File: config.mk
export PLATFORM = asap7
export DESIGN_NAME = axil_read_master_q
export DESIGN_NICKNAME = d
export VERILOG_FILES = /design/src/rtl/axil_read_master_q.sv
export SDC_FILE = /design/constraint.sdc
export NUM_CORES = 1
export LEC_CHECK = 0
export ABC_AREA = 0
export BUFFER_PORTS_ARGS = -buffer_cell BUFx3_ASAP7_75t_R
export CAP_MARGIN = 20
export CORE_MARGIN = 0.75
export CORE_UTILIZATION = 32
export CORNER = BC
export DETAILED_ROUTE_END_ITERATION = 7
export PLACE_DENSITY_LB_ADDON = 0.05
export SLEW_MARGIN = 20
export SYNTH_ARGS = -nofsm -noshare
export SYNTH_HDL_FRONTEND = slang
export SYNTH_SLANG_ARGS = --single-unit
File: constraint.sdc
# times in ps, capacitances in fF
create_clock -name ACLK -period 439 [get_ports ACLK]
set_input_delay 43.9 -clock ACLK [delete_from_list [all_inputs] [get_ports ACLK]]
set_output_delay 43.9 -clock ACLK [all_outputs]
set_load 0.5 [all_outputs]
File: src/rtl/axil_read_master_q.sv
// AXI-Lite read master with a request FIFO, registered AR channel and up to
// MAX_OUT reads in flight; each R beat is returned to the module with an error flag.
module axil_read_master_q #(
  parameter int ADDR_WIDTH = 32,
  parameter int DATA_WIDTH = 32,
  parameter int FIFO_DEPTH = 4,
  parameter int MAX_OUT    = 2
) (
  input  logic                  ACLK,
  input  logic                  ARESETN,
  input  logic                  MOD_2_M_RRQST,
  input  logic [ADDR_WIDTH-1:0] MOD_2_M_RADDR,
  output logic                  M_2_MOD_RACK,
  output logic [DATA_WIDTH-1:0] M_2_MOD_RDATA,
  output logic                  M_2_MOD_RVALID,
  output logic                  M_2_MOD_RERR,
  output logic [3:0]            OUTSTANDING,
  output logic [7:0]            ERR_CNT,
  output logic [ADDR_WIDTH-1:0] ARADDR,
  output logic                  ARVALID,
  input  logic                  ARREADY,
  input  logic [DATA_WIDTH-1:0] RDATA,
  input  logic [1:0]            RRESP,
  input  logic                  RVALID,
  output logic                  RREADY
);

  localparam int             PTR_W     = $clog2(FIFO_DEPTH);
  localparam logic [PTR_W:0] PTR_ONE   = 1;
  localparam logic [3:0]     MAX_OUT_L = 4'(MAX_OUT);

  logic [ADDR_WIDTH-1:0] mem_q [FIFO_DEPTH];
  logic [PTR_W:0]        wr_ptr_q, wr_ptr_d;
  logic [PTR_W:0]        rd_ptr_q, rd_ptr_d;
  logic                  arvalid_q, arvalid_d;
  logic [ADDR_WIDTH-1:0] araddr_q, araddr_d;
  logic [3:0]            outst_q, outst_d;
  logic                  rready_q, rready_d;
  logic                  mod_rvalid_q, mod_rvalid_d;
  logic [DATA_WIDTH-1:0] mod_rdata_q, mod_rdata_d;
  logic                  mod_rerr_q, mod_rerr_d;
  logic [7:0]            err_cnt_q, err_cnt_d;

  logic fifo_empty, fifo_full;
  logic push, pop, r_hs;
  logic unused_rresp;

  // Only RRESP[1] separates OKAY/EXOKAY from SLVERR/DECERR.
  assign unused_rresp = RRESP[0];

  // Extra wrap bit: equal pointers mean empty, differing only in the wrap bit means full.
  assign fifo_empty = (wr_ptr_q == rd_ptr_q);
  assign fifo_full  = (wr_ptr_q[PTR_W] != rd_ptr_q[PTR_W]) &&
                      (wr_ptr_q[PTR_W-1:0] == rd_ptr_q[PTR_W-1:0]);

  assign push = MOD_2_M_RRQST && !fifo_full;
  assign pop  = !fifo_empty && (!arvalid_q || ARREADY) && (outst_q < MAX_OUT_L);
  assign r_hs = RVALID && rready_q;

  always_comb begin
    // NOTE: every variable gets its hold value first, so no path through this block can infer a latch.
    wr_ptr_d     = wr_ptr_q;
    rd_ptr_d     = rd_ptr_q;
    arvalid_d    = arvalid_q;
    araddr_d     = araddr_q;
    outst_d      = outst_q;
    mod_rvalid_d = 1'b0;
    mod_rdata_d  = mod_rdata_q;
    mod_rerr_d   = mod_rerr_q;
    err_cnt_d    = err_cnt_q;

    if (push) begin
      wr_ptr_d = wr_ptr_q + PTR_ONE;
    end

    if (pop) begin
      rd_ptr_d  = rd_ptr_q + PTR_ONE;
      arvalid_d = 1'b1;
      araddr_d  = mem_q[rd_ptr_q[PTR_W-1:0]];
    end else if (ARREADY) begin
      arvalid_d = 1'b0;
    end

    case ({pop, r_hs})
      2'b10:   outst_d = outst_q + 4'd1;
      2'b01:   outst_d = outst_q - 4'd1;
      default: outst_d = outst_q;
    endcase

    if (r_hs) begin
      mod_rvalid_d = 1'b1;
      mod_rdata_d  = RDATA;
      mod_rerr_d   = RRESP[1];
      if (RRESP[1] && (err_cnt_q != 8'hFF)) begin
        err_cnt_d = err_cnt_q + 8'd1;
      end
    end
  end

  // RREADY tracks the updated count so it is already high when the first beat can arrive.
  assign rready_d = (outst_d != 4'd0);

  always_ff @(posedge ACLK or negedge ARESETN) begin
    // NOTE: sequential state uses non-blocking assignments so every register samples pre-edge values.
    if (!ARESETN) begin
      wr_ptr_q     <= '0;
      rd_ptr_q     <= '0;
      arvalid_q    <= 1'b0;
      araddr_q     <= '0;
      outst_q      <= 4'd0;
      rready_q     <= 1'b0;
      mod_rvalid_q <= 1'b0;
      mod_rdata_q  <= '0;
      mod_rerr_q   <= 1'b0;
      err_cnt_q    <= 8'd0;
    end else begin
      wr_ptr_q     <= wr_ptr_d;
      rd_ptr_q     <= rd_ptr_d;
      arvalid_q    <= arvalid_d;
      araddr_q     <= araddr_d;
      outst_q      <= outst_d;
      rready_q     <= rready_d;
      mod_rvalid_q <= mod_rvalid_d;
      mod_rdata_q  <= mod_rdata_d;
      mod_rerr_q   <= mod_rerr_d;
      err_cnt_q    <= err_cnt_d;
    end
  end

  // NOTE: the storage array is not reset; the pointers alone decide which entries are valid.
  always_ff @(posedge ACLK) begin
    if (push) begin
      mem_q[wr_ptr_q[PTR_W-1:0]] <= MOD_2_M_RADDR;
    end
  end

  assign M_2_MOD_RACK   = !fifo_full;
  assign M_2_MOD_RDATA  = mod_rdata_q;
  assign M_2_MOD_RVALID = mod_rvalid_q;
  assign M_2_MOD_RERR   = mod_rerr_q;
  assign OUTSTANDING    = outst_q;
  assign ERR_CNT        = err_cnt_q;
  assign ARADDR         = araddr_q;
  assign ARVALID        = arvalid_q;
  assign RREADY         = rready_q;

endmodule

# Word-level counts from Yosys, hierarchy flattened

Memory sizes are Yosys's and may differ from the RTL's. A register that Yosys moved wholly into a read port is not among the register bits.
Cells that the tools add are included.

Add/sub/neg operators: 5
$mul: 0
Div/mod/pow operators: 0
Order comparisons: 1
Equality and inequality tests: 6
Shifts and indexed selects: 0
Mux-type cells: 6
Bitwise logic cells: 0
Reductions and logical operators: 14

Operators by type and width:

| cell                  | number |
|---|---|
| $add A8 B1 Y8 const B | 1 |
| $ne A8 B8 Y1 const B  | 1 |
| $pmux W4 S2           | 1 |
| $add A3 B1 Y3 const B | 2 |
| $logic_and A1 B1 Y1   | 6 |
| $mux W1               | 5 |
| $add A4 B1 Y4 const B | 1 |
| $logic_not A1 Y1      | 4 |
| $lt A4 B2 Y1 const B  | 1 |
| $reduce_bool A4 Y1    | 1 |
| $sub A4 B1 Y4 const B | 1 |
| $eq A3 B3 Y1          | 1 |
| $eq A2 B1 Y1 const B  | 1 |
| $eq A2 B2 Y1          | 1 |
| $eq A2 B2 Y1 const B  | 1 |
| $reduce_and A2 Y1     | 1 |
| $reduce_bool A2 Y1    | 1 |
| $logic_or A1 B1 Y1    | 1 |
| $ne A1 B1 Y1          | 1 |

Flip-flop bits (word level): 54
Bits in latches: 0
RAM bits: 128
ROM bits: 0
Output and inout bits: 81
Memories kept: 1

Memory list:

| name  | depth | bits a word | read ports | clocked after memory_dff | write ports | line | text |
|---|---|---|---|---|---|---|---|
| mem_q | 4     | 32          | 1          | 1                        | 1           | 32   | `logic [ADDR_WIDTH-1:0] mem_q [FIFO_DEPTH];` |

# Longest topological paths before layout

Gate-level depths: netlist of the first run.

Word-level depth: 7
Gate-level depth with buffers: 8
Mapped depth without buffers: 6

# Least setup slack after synthesis of the first run

OpenSTA, ideal clock, no wires.

Path type: reg2reg
Start: reg wr_ptr_q[0]
End: mem mem_q[3][15]
Library setup time: 15.1 ps
Arrival time: 205.7 ps
Setup slack: 218.2 ps
Stages on the path, launching flop included: 8
Period minus slack after synthesis: 220.8 ps
Cells stage by stage: DFFASRHQNx1 XOR2x2 OA31x2 NAND3x1 BUFx6f BUFx4f NAND2x1 OA21x2

Word-level cells in the longest chain between the ends: 6

RTL lines:

| item                          | line | text |
|---|---|---|
| from (decl)                   | 33   | `logic [PTR_W:0] wr_ptr_q, wr_ptr_d;` |
| from (signal assigned)        | 117  | `wr_ptr_q <= wr_ptr_d;` |
| $eq A2 B2 Y1                  | 54   | `(wr_ptr_q[PTR_W-1:0] == rd_ptr_q[PTR_W-1:0]);` |
| $logic_and A1 B1 Y1           | 53   | `assign fifo_full = (wr_ptr_q[PTR_W] != rd_ptr_q[PTR_W]) &&` |
| $logic_not A1 Y1              | 56   | `assign push = MOD_2_M_RRQST && !fifo_full;` |
| $logic_and A1 B1 Y1           | 56   |  |
| $mux W1                       | 132  | `if (push) begin` |
| $mux W1 (not written as such) | 133  | `mem_q[wr_ptr_q[PTR_W-1:0]] <= MOD_2_M_RADDR;` |
| to (decl)                     | 32   |  |

Parallel ways exist; a longest one is shown, timed or not.

# Worst setup path in the final report of the first run

Start: reg rd_ptr_q[0]
End: reg araddr_q[10], in the netlist ARADDR[10], read port of mem_q

Word-level cells in the longest chain between the ends: 4

RTL lines:

| item                             | line | text |
|---|---|---|
| from (decl)                      | 34   | `logic [PTR_W:0] rd_ptr_q, rd_ptr_d;` |
| from (signal assigned)           | 118  | `rd_ptr_q <= rd_ptr_d;` |
| $eq A3 B3 Y1                     | 52   | `assign fifo_empty = (wr_ptr_q == rd_ptr_q);` |
| $logic_not A1 Y1                 | 57   | `assign pop = !fifo_empty && (!arvalid_q \|\| ARREADY) && (outst_q < MAX_OUT_L);` |
| $logic_and A1 B1 Y1 (2 in a row) | 57   |  |
| to (decl)                        | 36   | `logic [ADDR_WIDTH-1:0] araddr_q, araddr_d;` |

Parallel ways exist; a longest one is shown, timed or not.
A chain may end at the register's enable or synchronous reset.

==> results of run 1 <==
synthesized netlist by cell type, drive strengths merged, types with 2 or more instances:
cell type	instances	area, um^2
XNOR2	12	1.92
AND3	36	3.15
INV	152	6.66
NOR2	34	2.97
BUF	63	5.41
AND2	5	0.437
OA21	130	13.3
OAI21	4	0.467
AO21	66	6.18
NAND3	3	0.744
XOR2	4	0.656
DFFHQN	128	37.3
OA211	65	7.58
OR4	4	0.408
NAND2	165	14.4
AOI21	2	0.233
OR2	2	0.175
OR3	37	3.24
DFFASRHQN	86	32.6
worst paths after layout:
check | cells after the start | slack, ps | start | end
setup / recovery | 5 | 151 | rd_ptr_q[0] | ARADDR[10]
hold / removal | 4 | 6 | RDATA[19] | M_2_MOD_RDATA[19]
setup reg to reg | 5 | 151 | rd_ptr_q[0] | ARADDR[10]
hold reg to reg | 1 | 39 | M_2_MOD_RERR | M_2_MOD_RERR
max in group asynchronous | 5 | 349 | ARESETN | M_2_MOD_RDATA[19]
min in group asynchronous | 4 | 11 | ARESETN | ARADDR[26]
timing repair:
item / 4_1_cts / 5_1_grt
endpoints found under the hold margin: 170 / 34
hold buffers: 122 / 11
setup buffers: 0 / 0
cell type report:
cell class,instances,area [um^2]
clock inverter,1,0.0875
clock buffer,46,6.28
tie,86,3.76
fill,2204,254
tap,152,4.43
inverter,152,6.66
sequential,214,69.9
timing repair buffer,294,24.4
multi-input combinational,574,56.8
state kept, by name (all words and copies together), names as in the netlist:
name	count
wr_ptr_q	3
ARVALID	1
ARADDR	32
ERR_CNT	8
RREADY	1
mem_q	128
OUTSTANDING	4
M_2_MOD_RVALID	1
M_2_MOD_RDATA	32
M_2_MOD_RERR	1
rd_ptr_q	3
power by group through the flow:
stage	clock (W)	combinational (W)	sequential (W)
after CTS	0.000630	0.00178	0.00155
after global placement	0	0.00174	0.00157
after global routing	0.000654	0.00187	0.00157
after floorplan	0	0.00145	0.00155
after detailed placement	0	0.00175	0.00157
final	0.000613	0.00177	0.00155
per-stage QoR:
| stage | hold WS [ps] | instances | util | setup slack (ps) | instance area (um^2) |
|---|---|---|---|---|---|
| 2_1_floorplan | 27.0 | 1089 | - | 218 | 142 |
| 3_3_place_gp | 38.7 | 1338 | 0.366 | 146 | 156 |
| 3_5_place_dp | 38.8 | 1338 | 0.366 | 145 | 156 |
| 4_1_cts | 0.0717 | 1507 | 0.401 | 143 | 171 |
| 5_1_grt | 0.307 | 1519 | 0.404 | 131 | 172 |
| 6_report | 5.91 | 1519 | 0.404 | 151 | 172 |
logic make-up (layout without fill, tap and decap cells):
logic type / count (synthesis) / count (layout) / synth area share
compound gates: 269 / 269 / 0.203
xor+xnor: 16 / 16 / 0.0186
buf+inv: 215 / 493 / 0.0870
flops: 214 / 214 / 0.504
other cells: 1 / 86 / 0.000315
simple gates: 289 / 289 / 0.187
worst max-delay path, cell delays in order, from the launching register on:
cell         delay (ps)
DFFASRHQNx1          44
BUFx3                38
INVx1                84
OA211x2              67
OR3x1                23
OA21x2               14
layer usage:
| metal | up-vias | GRT usage | wire length (um) |
|---|---|---|---|
| M1 | 3837 | - | - |
| M7 | - | 0 | 0 |
| M3 | 329 | 0.139 | 1350 |
| M2 | 5260 | 0.177 | 1370 |
| M5 | 0 | 0.0172 | 106 |
| M6 | 0 | 0 | 0 |
| M4 | 108 | 0.0184 | 178 |
==> impl_metrics.tcl, run 1 <==
set metrics [dict create \
    run_status "finished, final reports clean" \
    syn-cell-area_um2 139 \
    grt_max_degree 131 \
    hp-class "input port to flip-flop" \
    startpoint_type "flip-flop" \
    clk_path_buf_depth 3 \
    postCtsResizedCells 0 \
    synthDistinctLibCells 33 \
    period_needed_ps 288 \
    die_h_um 22.3 \
    routed_wirelength_um 3000 \
    fin_setup_tns_ps 0 \
    final_cell_mix "165 x NAND2x1, 154 x BUFx3, 151 x INVx1" \
    worst_pin_slew_ps 246 \
    grt_overflow 0 \
    cts.sinks 214 \
    setup_viol 0 \
    rows 76 \
    yosys_warnings 1 \
    async_reset_ff_frac 0.402 \
    cts_buffers 27 \
    root_buffer "BUFx4" \
    drt_iter0_markers 219 \
    max_freq_mhz 3480 \
    syn_inst 1004 \
    fin_crit_sh 0.655 \
    crit_path_max_fanout 34 \
    nets 1420 \
    rsz0062_at_grt "false" \
    maxCapViolations 0 \
    p_leak_nw 96.2 \
    die_area_um2 498 \
    powerDensity_nw_per_um2 22800 \
    vias_per_cell 6.28 \
    cp-end-kind "flip-flop" \
    combPwrFrac 0.451 \
    diodes 0 \
    synth_seq_cells 214 \
    area_growth_pct 24.2 \
    ir_drop_v 0.00611 \
    vias 9534 \
    clk_latency_ps 74 \
    hold_viol_final 0 \
    avgSynthCellArea_um2 0.138 \
    final_common_cell "NAND2x1" \
    antenna_left 0 \
    core-area_um2 427 \
    p_switching_w 0.00125 \
    htree_num_levels 1 \
    wire_per_inst_um 1.98 \
    grt_pass1_vias 8849 \
    worstPathRequired_ps 506 \
    die_w_um 22.3 \
    grt_pass1_wl_um 4660 \
    internal_power_w 0.00267 \
    clk_pin_slew_ps 12 \
    fin_skew_ps 4.59 \
    io_pins 152 \
    total_power_w 0.00393 \
    dr.pass1.iters 3 \
    criticalPathCategory "flip-flop to flip-flop" \
    clkPwrFrac 0.156 \
    swShare 0.319 \
    port_buffers 150 \
    drcViolationCount 0 \
    start_util 0.325 \
    slew_headroom 0.233 \
    slew_viol_final 0 \
    seqPwrFrac 0.393 \
    critical_path_arrival_ps 355 \
    grt_use_total 0.0716 \
    tritoncts "done" \
    dpl.hpwl_um 1750 \
    synth_flop_cell "DFFHQNx1" \
    drive_above_1_share 0.434 \
    place.gp.congestion 0.510 \
    seq_area_frac_synth 0.504 \
]
No activity file was read; power rests on OpenSTA's default activity.
==> run 2: changes to the inputs <==
- ABC_AREA: 0 -> 1
- clock period: 439 -> 275 ps (I/O delays scaled with it)
==> run 2 against run 1 <==
Clock-buffer cell count increased by 1; fmax increased by 20%; clock skew about the same.
==> impl_metrics.tcl, run 2 <==
set metrics [dict create \
    run_status "finished, final reports clean" \
    dpl.hpwl_um 1990 \
    start_util 0.324 \
    cts_buffers 27 \
    syn_inst 1078 \
    maxCapViolations 0 \
    seq_area_frac_synth 0.494 \
    clk_latency_ps 73 \
    drt_iter0_markers 320 \
    powerDensity_nw_per_um2 33500 \
    largest_reg_flops 128 \
    vias_per_cell 5.98 \
    period_needed_ps 240 \
    wire_per_inst_um 1.87 \
    fin_crit_sh 0.874 \
    clk_pin_slew_ps 12 \
    grt_pass1_vias 9298 \
    synth_seq_cells 214 \
    rsz0062_at_grt "false" \
    cts_setup_buffers 0 \
    die_w_um 22.5 \
    place.gp.congestion 0.523 \
    vias 9992 \
    fin_skew_ps 4.60 \
    total_power_w 0.00603 \
    worstPathRequired_ps 332 \
    core-area_um2 437 \
    area_growth_pct 27.2 \
    fin_setup_tns_ps 0 \
    crit_chain "XNOR2x1, NAND2x2, OAI21x1, NAND2x2, XOR2x2, AOI21x1, XOR2x2, AOI21x1, NAND2x1" \
    nets 1567 \
    syn-cell-area_um2 142 \
    grt_overflow 0 \
    root_buffer "BUFx4" \
    routed_wirelength_um 3120 \
    htree_num_levels 1 \
    regArea_um2 69.9 \
    die_area_um2 508 \
    synth_top_cell_by_area "DFFHQNx1" \
    hold_viol_final 0 \
    grt_max_degree 44 \
    critical_path_arrival_ps 297 \
    n_fill_cell 2306 \
    synth_flop_cell "DFFHQNx1" \
    avgSynthCellArea_um2 0.131 \
    slew_viol_final 0 \
    fin_util 0.412 \
    antenna_left 0 \
    grt_use_total 0.0743 \
    synth.most_common_cell "INVx1" \
    clk_path_buf_depth 3 \
    crit_path_max_fanout 9 \
    drcViolationCount 0 \
    synthTopCellsByCount "246 x INVx1, 150 x AO21x1, 130 x NOR2x1, 128 x DFFHQNx1, 86 x DFFASRHQNx1" \
    final_cell_mix "248 x INVx1, 195 x BUFx2, 170 x BUFx3" \
    rows 77 \
    final_common_cell "INVx1" \
    criticalPathCategory "flip-flop to flip-flop" \
    cp-end-kind "flip-flop" \
    hp-class "input port to flip-flop" \
    drive_above_1_share 0.385 \
    setup_viol 0 \
    tritoncts "done" \
    yosysTopAreaCellShare 0.264 \
    multi_input_area_um2 54.7 \
    port_buffers 150 \
    async_reset_ff_frac 0.402 \
    max_freq_mhz 4160 \
    p_leak_nw 96.3 \
    ir_drop_v 0.00716 \
    grt_pass1_wl_um 4860 \
    io_pins 152 \
    slew_headroom 0.716 \
    synthDistinctLibCells 32 \
    worst_pin_slew_ps 91.0 \
    startpoint_type "flip-flop" \
    die_h_um 22.5 \
    postCtsResizedCells 0 \
    slowest_stage "DFFASRHQNx1" \
    dr.pass1.iters 3 \
    slowest_delay_ps 50 \
    yosys_warnings 1 \
    diodes 0 \
    cts.sinks 214 \
    synth_area_leaders "DFFHQNx1 26%, DFFASRHQNx1 23%, AO21x1 9.3%" \
]
## run 2: cell count changes in the layout (fill, tap and decap cells not counted), moves of 12 or more
cell	previous run	this run
OR3x1	37	0
NAND2x1	165	12
BUFx2	143	195
OA21x2	130	67
BUFx3	154	170
INVx1	151	248
AO221x1	0	32
XNOR2x2	12	0
AND2x2	5	39
OA211x2	65	0
AO21x2	28	41
NOR2x1	34	130
AO21x1	38	150
## run 2: layout make-up
type                            instances  share of cell area
Clock buffer                           47              0.0358
Clock inverter                          2            0.000486
Inverter                              247              0.0601
Multi-Input combinational cell        556               0.304
Sequential cell                       214               0.388
Tap cell                              154              0.0249
Tie cell                               86              0.0209
Timing Repair Buffer                  364               0.166
## run 2: logic make-up (layout without fill, tap and decap cells)
group	after synthesis	after routing	synth area share
adders and majority gates	1	1	0.000927
other	1	86	0.000309
xor gates and xnor gates	16	16	0.0185
buffers and inverters	307	660	0.120
AOI/OAI and AO/OA	306	306	0.217
DFF	214	214	0.494
and+or+nand+nor	233	233	0.150
## run 2: repair_timing
| action | 4_1_cts | 5_1_grt |
|---|---|---|
| endpoints found under the hold margin | 223 | 12 |
| endpoints found under the setup margin | 0 | 0 |
| hold buffers | 177 | 5 |
## run 2: through the flow
step / setup WS (ps) / area [um^2] / hold slack (ps) / std cells
after floorplan: 55.2 / 145 / 10.6 / 1163
after global placement: 37.6 / 160 / 34.7 / 1439
after detailed placement: 36.4 / 160 / 34.8 / 1439
after CTS: 32.6 / 180 / 0.106 / 1665
after global routing: 22.6 / 180 / 1.74 / 1670
final: 34.7 / 180 / 8.18 / 1670
## run 2: layer usage
layer	GRT usage	routed length, um	vias up
M3	0.147	1480	340
M4	0.0175	184	103
M1	-	-	4101
M5	0.0167	83	0
M7	0	0	-
M2	0.181	1380	5448
M6	0	0	0
## run 2: worst paths after layout
check                      slack (ps)  depth (start not counted)      endpoint         startpoint
max                                35                          9        RREADY        wr_ptr_q[0]
max reg2reg                        35                          9        RREADY        wr_ptr_q[0]
min                                 8                          5  mem_q[0][22]  MOD_2_M_RADDR[22]
min in group asynchronous          15                          6   rd_ptr_q[0]            ARESETN
min reg2reg                        45                          2  mem_q[0][21]       mem_q[0][21]
max in group asynchronous         221                          6    ARADDR[10]            ARESETN
## run 2: where the power goes
| group | internal (W) | switching, W | leakage [nW] |
|---|---|---|---|
| Combinational | 0.00148 | 0.00134 | 61.2 |
| Clock | 0.000565 | 0.000431 | 5.29 |
| Sequential | 0.00203 | 0.000184 | 29.8 |
## run 2: critical path, delay by kind of cell (launching register included)
family,cells,cell delay [ps]
compound gates,3,48
xor+xnor,3,80
flops,1,50
simple gates,3,44
==> run 3: changes to the inputs <==
- CORE_UTILIZATION: 32 -> 45
==> run 3 against run 2 <==
Global-route usage grew 1.8 points; highest routed layer unchanged; sequential cell count did not move; sequential power is essentially flat; critical path type unchanged; first-iteration DRC count fell by 19%; utilization is 17 points higher; die area fell by 27%; routed wire length shrank 10%.
==> impl_metrics.tcl, run 3 (same netlist as run 2, synthesis figures left out) <==
set metrics [dict create \
    run_status "finished, final reports clean" \
    grt_overflow 0 \
    vias 10100 \
    routed-wl-m4_um 255 \
    root_buffer "BUFx4" \
    cts.sinks 214 \
    critical_path_arrival_ps 312 \
    criticalPathCategory "flip-flop to flip-flop" \
    drcViolationCount 0 \
    total_power_w 0.00607 \
    drt_iter0_markers 260 \
    wire_per_inst_um 1.70 \
    fin_skew_ps 5.01 \
    fin_util 0.579 \
    hp-class "input port to flip-flop" \
    grt_max_degree 39 \
    nets 1571 \
    clkPwrFrac 0.172 \
    clk_latency_ps 72 \
    combPwrFrac 0.463 \
    cp-end-kind "flip-flop" \
    place.gp.congestion 0.535 \
    worst_pin_slew_ps 132 \
    start_util 0.455 \
    ir_drop_v 0.00840 \
    postCtsResizedCells 0 \
    htree_num_levels 1 \
    fin_crit_sh 0.897 \
    wl_m3_um 1270 \
    die_area_um2 370 \
    vias_per_cell 6.14 \
    slew_headroom 0.588 \
    rows 65 \
    setup_viol 0 \
    startpoint_type "flip-flop" \
    powerDensity_nw_per_um2 33700 \
    finalWorstSetupSlack_ps 28.2 \
    p_leak_nw 96.7 \
    crit_path_max_fanout 20 \
    worstPathRequired_ps 340 \
    grt_pass1_wl_um 4500 \
    n_fill_cell 1699 \
    routed_wirelength_um 2800 \
    dr.pass1.iters 4 \
    largest_reg_flops 128 \
    grt_use_total 0.0924 \
    clk_path_buf_depth 3 \
    hold_viol_final 0 \
    multi_input_area_um2 54.7 \
    max_freq_mhz 4050 \
    tritoncts "done" \
    core-area_um2 311 \
    area_growth_pct 27.2 \
    swShare 0.318 \
    internal_power_w 0.00414 \
    grt_pass1_vias 9352 \
    maxCapViolations 0 \
    port_buffers 150 \
    cts_buffers 26 \
    fin_setup_tns_ps 0 \
    final_cell_mix "246 x INVx1, 203 x BUFx2, 170 x BUFx3" \
    io_pins 152 \
    diodes 0 \
    wl_m2_um 1190 \
    dp_slack_ps 36.0 \
    period_needed_ps 247 \
    die_h_um 19.2 \
    cts_setup_buffers 0 \
    seqPwrFrac 0.365 \
    final_common_cell "INVx1" \
    dpl.hpwl_um 1740 \
    antenna_left 0 \
    hold_buffers 186 \
    slew_viol_final 0 \
    rsz0062_at_grt "false" \
    die_w_um 19.2 \
    drive_above_1_share 0.388 \
    clk_pin_slew_ps 12 \
    regArea_um2 69.9 \
    p_switching_w 0.00193 \
]
run 3: cell types whose count changed in the layout (fill, tap and decap cells not counted):
cell / previous run / this run
BUFx12: 1 / 2
BUFx24: 0 / 1
BUFx4f: 5 / 0
BUFx2: 195 / 203
BUFx8: 25 / 26
INVx1: 248 / 246
INVx3: 0 / 1
BUFx6f: 12 / 11
run 3: power groups by stage:
stage          combinational (W)  sequential (W)  clock [W]
2_1_floorplan            0.00227         0.00223          0
3_3_place_gp             0.00270         0.00225          0
3_5_place_dp             0.00270         0.00225          0
4_1_cts                  0.00282         0.00222    0.00106
5_1_grt                  0.00297         0.00224    0.00110
6_report                 0.00281         0.00222    0.00104
run 3: per-stage QoR:
stage | std cells | instance area, um^2 | hold WS (ps)
final | 1650 | 180 | 4.03
after global routing | 1650 | 180 | 0.536
after CTS | 1648 | 180 | 0.320
after detailed placement | 1414 | 159 | 35.3
after global placement | 1414 | 159 | 35.1
after floorplan | 1163 | 145 | 10.6
run 3: area by class of cell:
type                       instances  area share
sequential                       214       0.388
clock inverter                     1    0.000405
multi-input combinational        556       0.304
timing repair buffer             369       0.168
tie                               86      0.0209
clock buffer                      47      0.0381
tap                              130      0.0211
inverter                         247      0.0601
run 3: layer usage:
metal / GRT usage / share of wire / vias to the layer above
M7: 0 / 0 / -
M4: 0.0215 / 0.091 / 85
M1: - / - / 4108
M2: 0.233 / 0.43 / 5464
M3: 0.181 / 0.45 / 470
M5: 0.0175 / 0.029 / 0
M6: 0 / 0 / 0
run 3: path summary, 6_finish.rpt:
check	slack (ps)	to	cells past startpoint	startpoint
worst min-delay path	4	mem_q[0][16]	5	MOD_2_M_RADDR[16]
worst max-delay path	28	mem_q[1][19]	11	wr_ptr_q[0]
worst min register to register	45	mem_q[0][22]	2	mem_q[0][22]
min in group asynchronous	6	rd_ptr_q[2]	5	ARESETN
worst max register to register	28	mem_q[1][19]	11	wr_ptr_q[0]
max in group asynchronous	216	ARADDR[20]	5	ARESETN
run 3: critical path, cell delays in order (launching register included):
cell	delay, ps
DFFASRHQNx1	50
XNOR2x1	23
NAND2x2	12
INVx2	8
NAND2x2	10
AND2x4	16
NAND2x2	8
OR2x2	36
BUFx6f	26
NAND2x1	13
OA21x2	16
BUFx2	12
